## config.mk

```make
export PLATFORM = asap7
export DESIGN_NAME = icache_way_fill_ctrl
export DESIGN_NICKNAME = d
export VERILOG_FILES = /design/src/rtl/icache_pkg.sv /design/src/rtl/icache_rsp_pipe.sv /design/src/rtl/icache_way_fill_ctrl.sv
export SDC_FILE = /design/constraint.sdc
export NUM_CORES = 1
export LEC_CHECK = 0
export BUFFER_PORTS_ARGS = -buffer_cell BUFx2_ASAP7_75t_R
export CAP_MARGIN = 20
export CORE_MARGIN = 1
export CORE_UTILIZATION = 33
export CORNER = TC
export CTS_CLUSTER_DIAMETER = 20
export DETAILED_ROUTE_END_ITERATION = 8
export PLACE_DENSITY = 0.9
export SLEW_MARGIN = 40
export SYNTH_ARGS = -nofsm -noshare
export SYNTH_HDL_FRONTEND = slang
export SYNTH_SLANG_ARGS = --single-unit
```

## constraint.sdc

```tcl
# times in ps, capacitances in fF
create_clock -name clk -period 340 [get_ports clk]
set_input_delay 34 -clock clk [delete_from_list [all_inputs] [get_ports clk]]
set_output_delay 34 -clock clk [all_outputs]
set_load 2 [all_outputs]
```

## src/rtl/icache_pkg.sv

```systemverilog
`default_nettype none
// ============================================================================
// icache_pkg: shared geometry, fill FSM encoding and address helper for the
//             I-cache way fill controller.
// Revision: 1.0
// ============================================================================
package icache_pkg;

  localparam int ADDR_WIDTH     = 7;
  localparam int DATA_WIDTH     = 64;
  localparam int NUM_WMASKS     = DATA_WIDTH / 8;
  localparam int WORDS_PER_LINE = 4;
  localparam int WORD_BITS      = $clog2(WORDS_PER_LINE);
  localparam int SET_BITS       = ADDR_WIDTH - WORD_BITS;

  // Cycles from read handshake to data on sram_dout0 (registered inputs + array).
  localparam int RD_LATENCY     = 2;

  typedef enum logic [1:0] {
    ST_IDLE = 2'd0,
    ST_REQ  = 2'd1,
    ST_FILL = 2'd2,
    ST_DONE = 2'd3
  } fill_state_e;

  function automatic logic [ADDR_WIDTH-1:0] line_word_addr(
    input logic [SET_BITS-1:0]  set,
    input logic [WORD_BITS-1:0] word
  );
    return {set, word};
  endfunction

endpackage : icache_pkg
`default_nettype wire

```

## src/rtl/icache_rsp_pipe.sv

```systemverilog
`default_nettype none
// ============================================================================
// icache_rsp_pipe: valid shift register tracking reads through the way SRAM.
// Revision: 1.0
// ============================================================================
module icache_rsp_pipe
  import icache_pkg::*;
#(
  parameter int DEPTH = RD_LATENCY
) (
  input  logic clk,
  input  logic rst_n,
  input  logic in_valid,
  output logic out_valid
);

  logic [DEPTH-1:0] r_pipe;

  always_ff @(posedge clk or negedge rst_n) begin
    if (!rst_n) begin
      r_pipe <= '0;
    end else begin
      r_pipe <= {r_pipe[DEPTH-2:0], in_valid};
    end
  end

  assign out_valid = r_pipe[DEPTH-1];

endmodule : icache_rsp_pipe
`default_nettype wire

```

## src/rtl/icache_way_fill_ctrl.sv

```systemverilog
`default_nettype none
// ============================================================================
// icache_way_fill_ctrl: owns the single port of one I-cache way SRAM, serving
//   fetch reads and 4-beat line refills. Optional ICACHE_CRITICAL_WORD_FIRST_EN
//   starts each refill at the missed word.
// Revision: 1.0
// ============================================================================
module icache_way_fill_ctrl
  import icache_pkg::*;
(
  input  logic                  clk,
  input  logic                  rst_n,

  input  logic                  rd_valid,
  output logic                  rd_ready,
  input  logic [ADDR_WIDTH-1:0] rd_addr,
  output logic                  rsp_valid,
  output logic [DATA_WIDTH-1:0] rsp_data,

  input  logic                  miss_valid,
  output logic                  miss_ready,
  input  logic [SET_BITS-1:0]   miss_set,
  input  logic [WORD_BITS-1:0]  miss_word,

  output logic                  mem_req_valid,
  input  logic                  mem_req_ready,
  output logic [SET_BITS-1:0]   mem_req_set,
  output logic [WORD_BITS-1:0]  mem_req_word,
  input  logic                  mem_rsp_valid,
  output logic                  mem_rsp_ready,
  input  logic [DATA_WIDTH-1:0] mem_rsp_data,
  output logic                  fill_done,

  output logic                  sram_csb0,
  output logic                  sram_web0,
  output logic [NUM_WMASKS-1:0] sram_wmask0,
  output logic [ADDR_WIDTH-1:0] sram_addr0,
  output logic [DATA_WIDTH-1:0] sram_din0,
  input  logic [DATA_WIDTH-1:0] sram_dout0
);

  fill_state_e          r_state;
  fill_state_e          w_state_nxt;

  logic [SET_BITS-1:0]  r_set;
  logic [WORD_BITS-1:0] r_start;
  logic [WORD_BITS-1:0] r_cnt;
  logic [WORD_BITS-1:0] w_beat;
  logic [WORD_BITS-1:0] w_start_word;

  logic                 w_idle;
  logic                 w_miss_fire;
  logic                 w_rd_fire;
  logic                 w_req_fire;
  logic                 w_beat_fire;
  logic                 w_last_beat;

`ifdef ICACHE_CRITICAL_WORD_FIRST_EN
  assign w_start_word = miss_word;
`else
  logic unused_miss_word;
  assign unused_miss_word = ^miss_word;
  assign w_start_word     = '0;
`endif

  // Handshakes are gated by rst_n so the port goes quiet the moment reset asserts.
  assign w_idle      = rst_n && (r_state == ST_IDLE);
  assign w_miss_fire = w_idle && miss_valid;
  assign w_rd_fire   = w_idle && !miss_valid && rd_valid;
  assign w_req_fire  = (r_state == ST_REQ) && mem_req_ready;
  assign w_beat_fire = (r_state == ST_FILL) && mem_rsp_valid;
  assign w_last_beat = (r_cnt == WORD_BITS'(WORDS_PER_LINE - 1));
  assign w_beat      = r_start + r_cnt;

  always_ff @(posedge clk or negedge rst_n) begin
    if (!rst_n) begin
      r_state <= ST_IDLE;
    end else begin
      r_state <= w_state_nxt;
    end
  end

  always_comb begin
    w_state_nxt = r_state;
    case (r_state)
      ST_IDLE: if (w_miss_fire) w_state_nxt = ST_REQ;
      ST_REQ:  if (w_req_fire) w_state_nxt = ST_FILL;
      ST_FILL: if (w_beat_fire && w_last_beat) w_state_nxt = ST_DONE;
      ST_DONE: w_state_nxt = ST_IDLE;
      default: w_state_nxt = ST_IDLE;
    endcase
  end

  // r_cnt counts issued beats; the SRAM word index is r_start + r_cnt modulo the line.
  always_ff @(posedge clk or negedge rst_n) begin
    if (!rst_n) begin
      r_set   <= '0;
      r_start <= '0;
      r_cnt   <= '0;
    end else if (w_miss_fire) begin
      r_set   <= miss_set;
      r_start <= w_start_word;
      r_cnt   <= '0;
    end else if (w_beat_fire) begin
      r_cnt   <= r_cnt + WORD_BITS'(1);
    end
  end

  always_comb begin
    rd_ready      = w_idle && !miss_valid;
    miss_ready    = w_idle;
    mem_req_valid = (r_state == ST_REQ);
    mem_rsp_ready = (r_state == ST_FILL);
    fill_done     = (r_state == ST_DONE);

    sram_csb0     = 1'b1;
    sram_web0     = 1'b1;
    sram_wmask0   = '0;
    sram_addr0    = '0;
    sram_din0     = '0;

    if (w_beat_fire) begin
      sram_csb0   = 1'b0;
      sram_web0   = 1'b0;
      sram_wmask0 = '1;
      sram_addr0  = line_word_addr(r_set, w_beat);
      sram_din0   = mem_rsp_data;
    end else if (w_rd_fire) begin
      sram_csb0   = 1'b0;
      sram_addr0  = rd_addr;
    end
  end

  assign mem_req_set  = r_set;
  assign mem_req_word = r_start;

  icache_rsp_pipe #(
    .DEPTH (RD_LATENCY)
  ) u_rsp_pipe (
    .clk       (clk),
    .rst_n     (rst_n),
    .in_valid  (w_rd_fire),
    .out_valid (rsp_valid)
  );

  assign rsp_data = sram_dout0;

endmodule : icache_way_fill_ctrl
`default_nettype wire

```

; ---- After elaboration in Yosys (flattened, before gate mapping)
; Cells that the tools add are included.
[op_classes]
add_sub_neg = 1
eq_ne = 7
n_mux = 13
n_reduce_logical = 11
[ops]
columns = operator, n
row1 = two-way mux 64 bit, 1
row2 = two-way mux 7 bit, 2
row3 = two-way mux 2 bit, 5
row4 = two-way mux 8 bit, 1
row5 = one-hot mux 2 bit (4 select lines), 1
row6 = logical AND 1 bit, 7
row7 = == test 2 bit (second input constant), 3
row8 = != test 2 x 1 -> 1 bit (second input constant), 2
row9 = two-way mux 1 bit, 3
row10 = AND reduction 3 bit, 1
row11 = adder 2 x 1 -> 2 bit (second input constant), 1
row12 = == test 2 x 1 -> 1 bit (second input constant), 1
row13 = logical NOT 2 bit, 1
row14 = != test 2 bit (second input constant), 1
row15 = nonzero test 2 bit, 1
row16 = logical NOT 1 bit, 1
[word_totals]
reg_bits = 11
in_bits = 148
out_inout_bits = 158
wordCells = 36

; ---- Depth between registers and ports, before layout
; Gate-level depths: netlist of run 1.
[depth]
ltp_word = 6
mapped_depth = 7
ltp_nobuf = 6

; ---- Cells and area by module
; A second synthesis of run 1 with hierarchy kept.
[hier_totals]
hier_cells = 221
area_unflattened_um2 = 23.153
[modules_own_cells]
columns = mod, instances, cells_each, area_per_inst_um2, seq_area_each_um2
row1 = icache_way_fill_ctrl, 1, 216, 22.205, 3.412
row2 = icache_rsp_pipe, 1, 5, 0.948, 0.758

; ---- Least setup slack after synthesis of run 1
; No wires, ideal clock.
[synth_path]
path_kind = register -> output
start = register r_state[1]
end = output sram_wmask0[0]
t_arrival_ps = 208.3
required_time_ps = 306.0
setup_slack_ps = 97.7
path_stages_with_launch = 8
n_path_buf = 3
path_cell_list = DFFASRHQNx1 -> INVx3 -> AND2x4 -> NAND2x2 -> INVx4 -> BUFx12f -> BUFx12f -> BUFx2
[synth_between]
elab_chain_cells = 3
[synth_lines]
columns = element, line
row1 = start: declaration, icache_way_fill_ctrl.sv:42  ; fill_state_e r_state;
row2 = start signal: assignment, icache_way_fill_ctrl.sv:79  ; r_state <= w_state_nxt;
row3 = == test 2 bit, -
row4 = named net mem_rsp_ready, icache_way_fill_ctrl.sv:30  ; output logic mem_rsp_ready,
row5 = logical AND 1 bit, icache_way_fill_ctrl.sv:71  ; assign w_beat_fire = (r_state == ST_FILL) && mem_rsp_valid;
row6 = named net w_beat_fire, icache_way_fill_ctrl.sv:55  ; logic w_beat_fire;
row7 = two-way mux 8 bit, icache_way_fill_ctrl.sv:122  ; if (w_beat_fire) begin
row8 = end: declaration, icache_way_fill_ctrl.sv:36  ; output logic [NUM_WMASKS-1:0] sram_wmask0,
; The timed path passes the listed nets, and every way through them passes these cells.

; ---- Final worst setup path of run 1
[layout_path]
start = register r_state[1]
end = output sram_din0[43]
[layout_between]
elab_chain_cells = 3
[layout_lines]
columns = element, line
row1 = == test 2 bit, icache_way_fill_ctrl.sv:71
row2 = logical AND 1 bit, icache_way_fill_ctrl.sv:71
row3 = two-way mux 64 bit, icache_way_fill_ctrl.sv:122
row4 = end: declaration, icache_way_fill_ctrl.sv:38  ; output logic [DATA_WIDTH-1:0] sram_din0,
; No other way between the ends.

==> results of run 1 <==
through the flow:
| step | setup slack [ps] | utilization |
|---|---|---|
| global route | 4.587 | 0.4570 |
| CTS | 6.249 | 0.4568 |
| finish | 15.43 | 0.4570 |
| global placement | 57.59 | 0.4508 |
| detailed placement | 54.65 | 0.4508 |
| floorplan | 97.73 | - |
flip-flops by register name (all words and copies together), names as in the netlist:
signal	flops
mem_req_set	5
r_cnt	2
r_state	2
u_rsp_pipe.r_pipe	2
final cells by class:
type / count / area [µm²]
flip-flops and latches: 11 / 4.170
fillers: 345 / 38.29
clock buffers: 4 / 0.4228
repair buffers: 176 / 12.99
well taps: 62 / 1.808
tie cells: 13 / 0.5686
multi-input cells: 99 / 11.62
inverters: 13 / 0.6415
layout by cell type, fill, tap and decap left out, drive strengths merged, types with 3 or more instances in the layout:
cell type,instances
BUF,180
AND2,70
INV,13
DFFASRHQN,11
TIEHI,11
AO32,7
AND3,5
AO21,4
NOR2,3
routing by layer:
metal	vias to the layer above	routed length, µm	global-route usage
M7	-	0	0
M6	2	37	0.04452
M5	72	106	0.05201
M4	146	134	0.05217
M3	205	235	0.1138
M2	899	213	0.1327
M1	765	-	-
critical path: stages, from the launching register on:
cell and delay, ps:
DFFASRHQNx1 77, INVx3 18, AND2x4 28, NAND2x2 15
INVx4 10, BUFx6f 30, AND2x2 34, BUFx2 21
power by group:
part	switching (mW)	total, mW	internal [mW]
clock network	0.0135	0.0348	0.0213
registers	0.00984	0.0662	0.0564
logic	0.112	0.236	0.124
total	0.136	0.337	0.202
cells by family after synthesis:
logic type | after synthesis | synth area share
XOR/XNOR | 2 | 0.01356
flip-flops | 11 | 0.1763
buffers and inverters | 96 | 0.3292
other | 2 | 0.003699
AO/OA/AOI/OAI | 14 | 0.06843
AND/OR/NAND/NOR | 83 | 0.4088
worst max path at each step:
stage	slack (ps)	startpoint	end	depth (start not counted)
3_3_place_gp	58	r_state[0]	sram_addr0[4]	4
2_1_floorplan	98	r_state[1]	sram_wmask0[0]	7
3_5_place_dp	55	r_state[0]	sram_addr0[4]	4
6_report	15	r_state[1]	sram_din0[43]	7
5_1_grt	5	r_state[0]	sram_din0[43]	6
4_1_cts	6	r_state[0]	sram_addr0[4]	4
Yosys cell counts:
cell type and instances:
AND2x2 31, AND2x4 39, AND3x1 5, AND4x1 1, AO21x1 4, AO221x1 1, AO32x2 7, BUFx12f 5
BUFx2 76, BUFx6f 2, DFFASRHQNx1 11, INVx1 11, INVx3 1, INVx4 1, NAND2x1 1, NAND2x2 1
NOR2x1 2, NOR2x2 1, OA21x2 2, OR2x2 2, TIEHIx1 1, TIELOx1 1, XNOR2x2 2
repair_timing:
item / CTS / global route
resized for setup: 0 / 1
setup buffers: 0 / 0
hold endpoints to repair: 0 / 0
setup endpoints to repair: 0 / 6
==> reports/qor.csv, run 1 <==
metric,value,unit
P per Cell Area,10470,nW/µm²
library cells used by synthesis,23,
total die area,109.5,µm²
HP Class,in -> async,
Post-Place Cells,374,
"Area growth, synth to finish",36.25,%
grt ovf,0,
Worst Reg-to-Reg Cells,7,
#FFs+latches synth,11,
fmax,3081,MHz
CTS tree,built,
mapped cell area,23.65,µm²
clock transition at the registers of the reported paths,23,ps
Tot GR Track Use,0.07474,
# setup viols final,0,
DR WL/cell,1.921,µm
Worst setup SP type,flop,
CTS root buffer,BUFx2,
Rows,31,
Worst R2R Setup Slack,87,ps
final hold slack,4.145,ps
CP Class,reg -> out,
Leak,36.27,nW
Final Cell Area,32.22,µm²
WP data required,306,ps
Pwr Total,0.3373,mW
yosys warns,1,
Synth top area share,0.2404,
port bufs,173,
Clock Sinks,11,
Post-DRT Antenna Nets,0,
post-synthesis sequential area ratio,0.1763,
syn_area_per_cell,0.1137,µm²
clk_skew,2.361,ps
Worst setup EP type,output port,
Max-Cap Viols,0,
die width,10.47,µm
via count,2089,
Initial Utilization,0.3354,
DRC,0,
placer congestion estimate,0.5367,
pin count of the biggest net entering global routing,43,
H-tree lvl count,1,
TritonCTS Buffers,3,
Final Routed Wirelength,726,µm
Setup TNS Final,0,ps
Final HPWL DP,647.7,µm
reg2reg start,r_state[1],
Die H,10.47,µm
number of global-route vias before repair,2114,
Mapped Cells,208,
Fin. Hold Viols,0,
final std cells w/o fill,378,
hold_buf cts,0,
Final nets,465,
core area,70.51,µm²
first drt pass iteration count,2,
worst skew pair latency,40,ps
unrepaired setup endpoints after global routing,false,
min Tclk post-route,324.6,ps
Max-slew headroom,0.7603,
Clock Path Buffers,2,
top post-synthesis cells by area,"AND2x4 (24%), BUFx2 (23%), DFFASRHQNx1 (18%)",
Top Ports,306,
Worst VDD drop,2.007,mV
crit path DAT,291,ps
worst slew pin tran,76.70,ps
Diodes inserted,0,
largest area contributor in the netlist,AND2x4,
max-slew violations,0,
drt initial violations,34,
first-pass GRT wire length,1061,µm
placed cell area,31.78,µm²
crit-path max FO,42,
share of layout cells above drive strength 1,0.8481,
status,completed,
FF-to-FF End,r_cnt[0],
crit share post-route,0.9546,
Vias per Instance,5.526,
Note: power is estimated with default switching activity, not from simulation.
==> inputs of run 2 (changes only) <==
BUFFER_PORTS_ARGS = -buffer_cell BUFx4_ASAP7_75t_R   (was -buffer_cell BUFx2_ASAP7_75t_R)
CORE_UTILIZATION = 31   (was 33)
PLACE_DENSITY = 0.86   (was 0.9)
clock period = 360 ps   (was 340 ps; I/O delays follow)
==> run 2 against run 1 <==
Compared with the run above: core utilization increased by 4.0 points; design area rose by 16%; global-route usage decreased by 0.26 points; largest power group unchanged.
==> reports/qor.csv, run 2 (synthesis gave the netlist of run 1 again) <==
metric,value,unit,change
status,completed,,unchanged
CTS root buffer,BUFx2,,unchanged
cell breakdown of the critical path,AND3x1 -> AND3x1 -> AO32x2 -> BUFx4,,was INVx3 -> AND2x4 -> NAND2x2 -> INVx4 -> BUFx6f -> AND2x2 -> BUFx2
Final Routed Wirelength,733,µm,was 726 µm
Vias per Instance,5.425,,was 5.526
min Tclk post-route,342.2,ps,
clk_skew,2.875,ps,was 2.361 ps
final std cells w/o fill,381,,was 378
Die H,10.73,µm,was 10.47 µm
placer congestion estimate,0.5319,,was 0.5367
"worst slack, placed",68.59,ps,was 54.65 ps
worst slew pin tran,72.83,ps,was 76.70 ps
Worst setup SP type,flop,,unchanged
TritonCTS Buffers,3,,unchanged
max reg flops,5,,unchanged
"most used cell, CP",AND3x1,,
CP Class,reg -> out,,unchanged
Worst setup EP type,output port,,unchanged
Rows,32,,was 31
fmax,2922,MHz,
core area,75.12,µm²,was 70.51 µm²
P per Cell Area,9388,nW/µm²,was 10470 nW/µm²
via count,2067,,was 2089
unrepaired setup endpoints after global routing,false,,unchanged
Worst Path Buf+Inv,1,,was 4
Max-slew headroom,0.7724,,was 0.7603
setup bufs post-CTS,0,,unchanged
H-tree lvl count,1,,unchanged
die width,10.73,µm,was 10.47 µm
Post-DRT Antenna Nets,0,,unchanged
Pwr Total,0.3503,mW,was 0.3373 mW
HP Class,in -> async,,unchanged
total die area,115.2,µm²,was 109.5 µm²
drt initial violations,25,,was 34
grt ovf,0,,unchanged
Fin. Hold Viols,0,,unchanged
port bufs,173,,unchanged
pin count of the biggest net entering global routing,31,,was 43
CTS tree,built,,unchanged
first drt pass iteration count,3,,was 2
Clock Sinks,11,,unchanged
worst skew pair latency,39,ps,was 40 ps
Worst VDD drop,2.283,mV,was 2.007 mV
first-pass GRT wire length,1048,µm,was 1061 µm
clock transition at the registers of the reported paths,20,ps,was 23 ps
Initial Utilization,0.3148,,was 0.3354
slowest cell delay on critical path,79,ps,was 77 ps
DR WL/cell,1.924,µm,was 1.921 µm
"most common cell after layout, fill and taps aside",BUFx4,,was BUFx2
crit share post-route,0.9506,,
worst setup margin,17.79,ps,was 15.43 ps
Critical-path top delay cell,DFFASRHQNx1,,unchanged
share of layout cells above drive strength 1,0.8454,,was 0.8481
Max-Cap Viols,0,,unchanged
Final HPWL DP,651.6,µm,was 647.7 µm
Final nets,466,,was 465
Top Ports,306,,unchanged
crit path DAT,306,ps,was 291 ps
DRC,0,,unchanged
"Area growth, synth to finish",57.77,%,was 36.25%
M4 Routed Length,164,µm,was 134 µm
Clock Path Buffers,2,,unchanged
family with the most delay on the worst path,simple AND/OR/NAND/NOR gates,,was buffers and inverters
WL M3,249,µm,was 235 µm
WP data required,324,ps,was 306 ps
"commonest cells after routing, fill and taps aside","BUFx4 (173), AND2x4 (39), AND2x2 (31)",,"was BUFx2 (176), AND2x4 (39), AND2x2 (31)"
# setup viols final,0,,unchanged
max-slew violations,0,,unchanged
crit-path max FO,9,,was 42
M2 wire length,204,µm,was 213 µm
Leak,48.14,nW,was 36.27 nW
Setup TNS Final,0,ps,unchanged
Tot GR Track Use,0.07217,,was 0.07474
Post-Place Cells,376,,was 374
Diodes inserted,0,,unchanged
number of global-route vias before repair,2070,,was 2114
run 2: cell count changes in the layout (fill, tap and decap cells not counted), sizes merged:
cell / previous run / this run
BUF: 180 / 181
run 2: per-stage QoR:
step / util / hold slack (ps) / cell area [µm²]
after CTS: 0.4967 / 10.35 / 37.31
after global routing: 0.4967 / 7.781 / 37.31
after detailed placement: 0.4918 / 40.26 / 36.95
after floorplan: - / 14.84 / 24.13
final: 0.4967 / 9.741 / 37.31
after global placement: 0.4918 / 40.39 / 36.95
run 2: final timing paths:
check | start | end | slack (ps) | depth (start not counted)
min in group clk | mem_req_ready | r_state[1] | 24 | 2
hold reg to reg | u_rsp_pipe.r_pipe[0] | u_rsp_pipe.r_pipe[1] | 46 | 1
hold / removal | rst_n | u_rsp_pipe.r_pipe[0] | 10 | 2
setup / recovery | r_state[0] | sram_addr0[6] | 18 | 4
max in group asynchronous | rst_n | mem_req_set[0] | 334 | 2
setup reg to reg | r_state[1] | r_cnt[0] | 122 | 6
run 2: metal layers:
metal	part of all wire	vias to the layer above	track usage
M7	0	-	0
M6	0.060	2	0.05097
M5	0.095	68	0.02721
M4	0.22	128	0.05775
M3	0.34	230	0.1128
M2	0.28	872	0.1341
M1	-	767	-
run 2: cell type report:
| class | instances | area, µm² |
|---|---|---|
| clock buffer | 4 | 0.2916 |
| fill | 345 | 37.81 |
| inverter | 13 | 0.6415 |
| multi-input combinational | 99 | 11.61 |
| sequential | 11 | 4.170 |
| tap | 64 | 1.866 |
| tie | 13 | 0.5686 |
| timing repair buffer | 177 | 18.17 |
run 2: power breakdown:
group,internal [mW],switching [mW]
clock network,0.0112,0.0112
logic,0.158,0.108
registers,0.0533,0.00871
run 2: timing repair:
action,CTS,global route
endpoints found under the hold margin,11,0
gates resized for setup,0,0
hold buffers,1,0
==> inputs of run 3 (changes only) <==
PLACE_DENSITY = unset   (was 0.86)
PLACE_DENSITY_LB_ADDON = 0.3   (was unset)
==> run 3 against run 2 <==
Compared with the run above: via count is 2.0% higher; critical path type unchanged; first-iteration DRC count is 52% higher; non-clock buffer count is 1 higher; global-route usage is 0.25 points lower; combinational power hardly changed.
==> reports/qor.csv, run 3 (synthesis gave the netlist of run 1 again) <==
metric,value,unit,change
min Tclk post-route,333.5,ps,was 342.2 ps
Worst VDD drop,1.908,mV,was 2.283 mV
Post-DRT Antenna Nets,0,,unchanged
core area,75.12,µm²,unchanged
DRC,0,,unchanged
Clock Sinks,11,,unchanged
Clock Path Buffers,2,,unchanged
crit-path max FO,23,,was 9
filler cell count,395,,was 345
Final Routed Wirelength,710,µm,was 733 µm
setup bufs post-CTS,0,,unchanged
Setup TNS Final,0,ps,unchanged
P per Cell Area,9393,nW/µm²,was 9388 nW/µm²
TritonCTS Buffers,3,,unchanged
number of global-route vias before repair,2090,,was 2070
share of layout cells above drive strength 1,0.8459,,was 0.8454
Worst setup SP type,flop,,unchanged
cell breakdown of the critical path,INVx3 -> AND2x4 -> NAND2x2 -> INVx4 -> BUFx6f -> AND2x4 -> BUFx4,,was AND3x1 -> AND3x1 -> AO32x2 -> BUFx4
via count,2109,,was 2067
crit share post-route,0.9265,,was 0.9506
Vias per Instance,5.521,,was 5.425
fmax,2998,MHz,was 2922 MHz
"Area growth, synth to finish",58.14,%,was 57.77%
Fin. Hold Viols,0,,unchanged
grt ovf,0,,unchanged
port bufs,173,,unchanged
max-slew violations,0,,unchanged
Leak,48.26,nW,was 48.14 nW
Final Util,0.4979,,was 0.4967
"most common cell after layout, fill and taps aside",BUFx4,,unchanged
CTS root buffer,BUFx2,,unchanged
status,completed,,unchanged
H-tree lvl count,1,,unchanged
Max-slew headroom,0.7687,,was 0.7724
Initial Utilization,0.3148,,unchanged
Diodes inserted,0,,unchanged
Top Ports,306,,unchanged
max reg flops,5,,unchanged
Rows,32,,unchanged
FF+latch area,4.170,µm²,unchanged
first drt pass iteration count,3,,unchanged
first-pass GRT wire length,1024,µm,was 1048 µm
CP Class,reg -> out,,unchanged
final hold slack,7.789,ps,was 9.741 ps
"most used cell, CP",AND2x4,,was AND3x1
worst slew pin tran,74.02,ps,was 72.83 ps
Multi-input gate area,11.61,µm²,unchanged
DR WL/cell,1.859,µm,was 1.924 µm
total die area,115.2,µm²,unchanged
Tot GR Track Use,0.06963,,was 0.07217
unrepaired setup endpoints after global routing,false,,unchanged
"commonest cells after routing, fill and taps aside","BUFx4 (173), AND2x4 (39), AND2x2 (31)",,unchanged
clock transition at the registers of the reported paths,21,ps,was 20 ps
placer congestion estimate,0.5230,,was 0.5319
CTS tree,built,,unchanged
die width,10.73,µm,unchanged
slowest cell delay on critical path,76,ps,was 79 ps
Die H,10.73,µm,unchanged
Final nets,467,,was 466
worst skew pair latency,40,ps,was 39 ps
Worst setup EP type,output port,,unchanged
# setup viols final,0,,unchanged
HP Class,in -> async,,unchanged
drt initial violations,38,,was 25
crit path DAT,298,ps,was 306 ps
pin count of the biggest net entering global routing,24,,was 31
Final HPWL DP,624.7,µm,was 651.6 µm
clk_skew,2.646,ps,was 2.875 ps
Max-Cap Viols,0,,unchanged
Critical-path top delay cell,DFFASRHQNx1,,unchanged
WP data required,324,ps,about the same
-- run 3: final cells by class --
class | instances | share of cell area
sequential | 11 | 0.1115
tap | 64 | 0.04990
multi-input combinational | 99 | 0.3103
tie | 13 | 0.01520
clock buffer | 4 | 0.007797
timing repair buffer | 178 | 0.4881
inverter | 13 | 0.01715
-- run 3: metal layers --
layer / wire, µm / GRT usage / part of all wire
M2: 216 / 0.1411 / 0.30
M3: 217 / 0.09840 / 0.31
M4: 141 / 0.04806 / 0.20
M5: 93 / 0.03653 / 0.13
M6: 40 / 0.04639 / 0.056
M7: 1 / 0 / 0.0014
-- run 3: path summary, 6_finish.rpt --
kind | end | start | cells after the start | slack [ps]
max | sram_din0[16] | r_state[1] | 7 | 26
min | r_state[1] | rst_n | 2 | 8
max reg2reg | r_cnt[0] | r_state[0] | 5 | 125
min reg2reg | u_rsp_pipe.r_pipe[1] | u_rsp_pipe.r_pipe[0] | 1 | 44
max in group asynchronous | mem_req_set[3] | rst_n | 2 | 335
min in group clk | r_state[1] | mem_req_ready | 2 | 23
-- run 3: what timing repair did --
item                                   4_1_cts  5_1_grt
hold buffers                                 1        0
gates resized for setup                      0        0
endpoints found under the hold margin       11        0
-- run 3: power by group --
part	leakage, nW	switching [mW]	total, mW	internal, mW
Combinational	46.2	0.107	0.266	0.159
Sequential	1.82	0.00899	0.0623	0.0533
Clock	0.273	0.0119	0.0232	0.0112
Total	48.3	0.127	0.351	0.224
-- run 3: critical path, delay by kind of cell, from the launching register on --
family / cells / cell delay (ps)
flops: 1 / 76
simple gates: 3 / 67
buf+inv: 4 / 106
-- run 3: through the flow --
stage	total power [mW]	cell area [µm²]	instances	setup WS, ps
2_1_floorplan	0.2489	24.13	219	115.7
3_3_place_gp	0.3306	37.03	377	76.23
3_5_place_dp	0.3314	37.03	377	73.26
4_1_cts	0.3550	37.40	382	25.31
5_1_grt	0.3657	37.40	382	12.61
6_report	0.3513	37.40	382	26.47
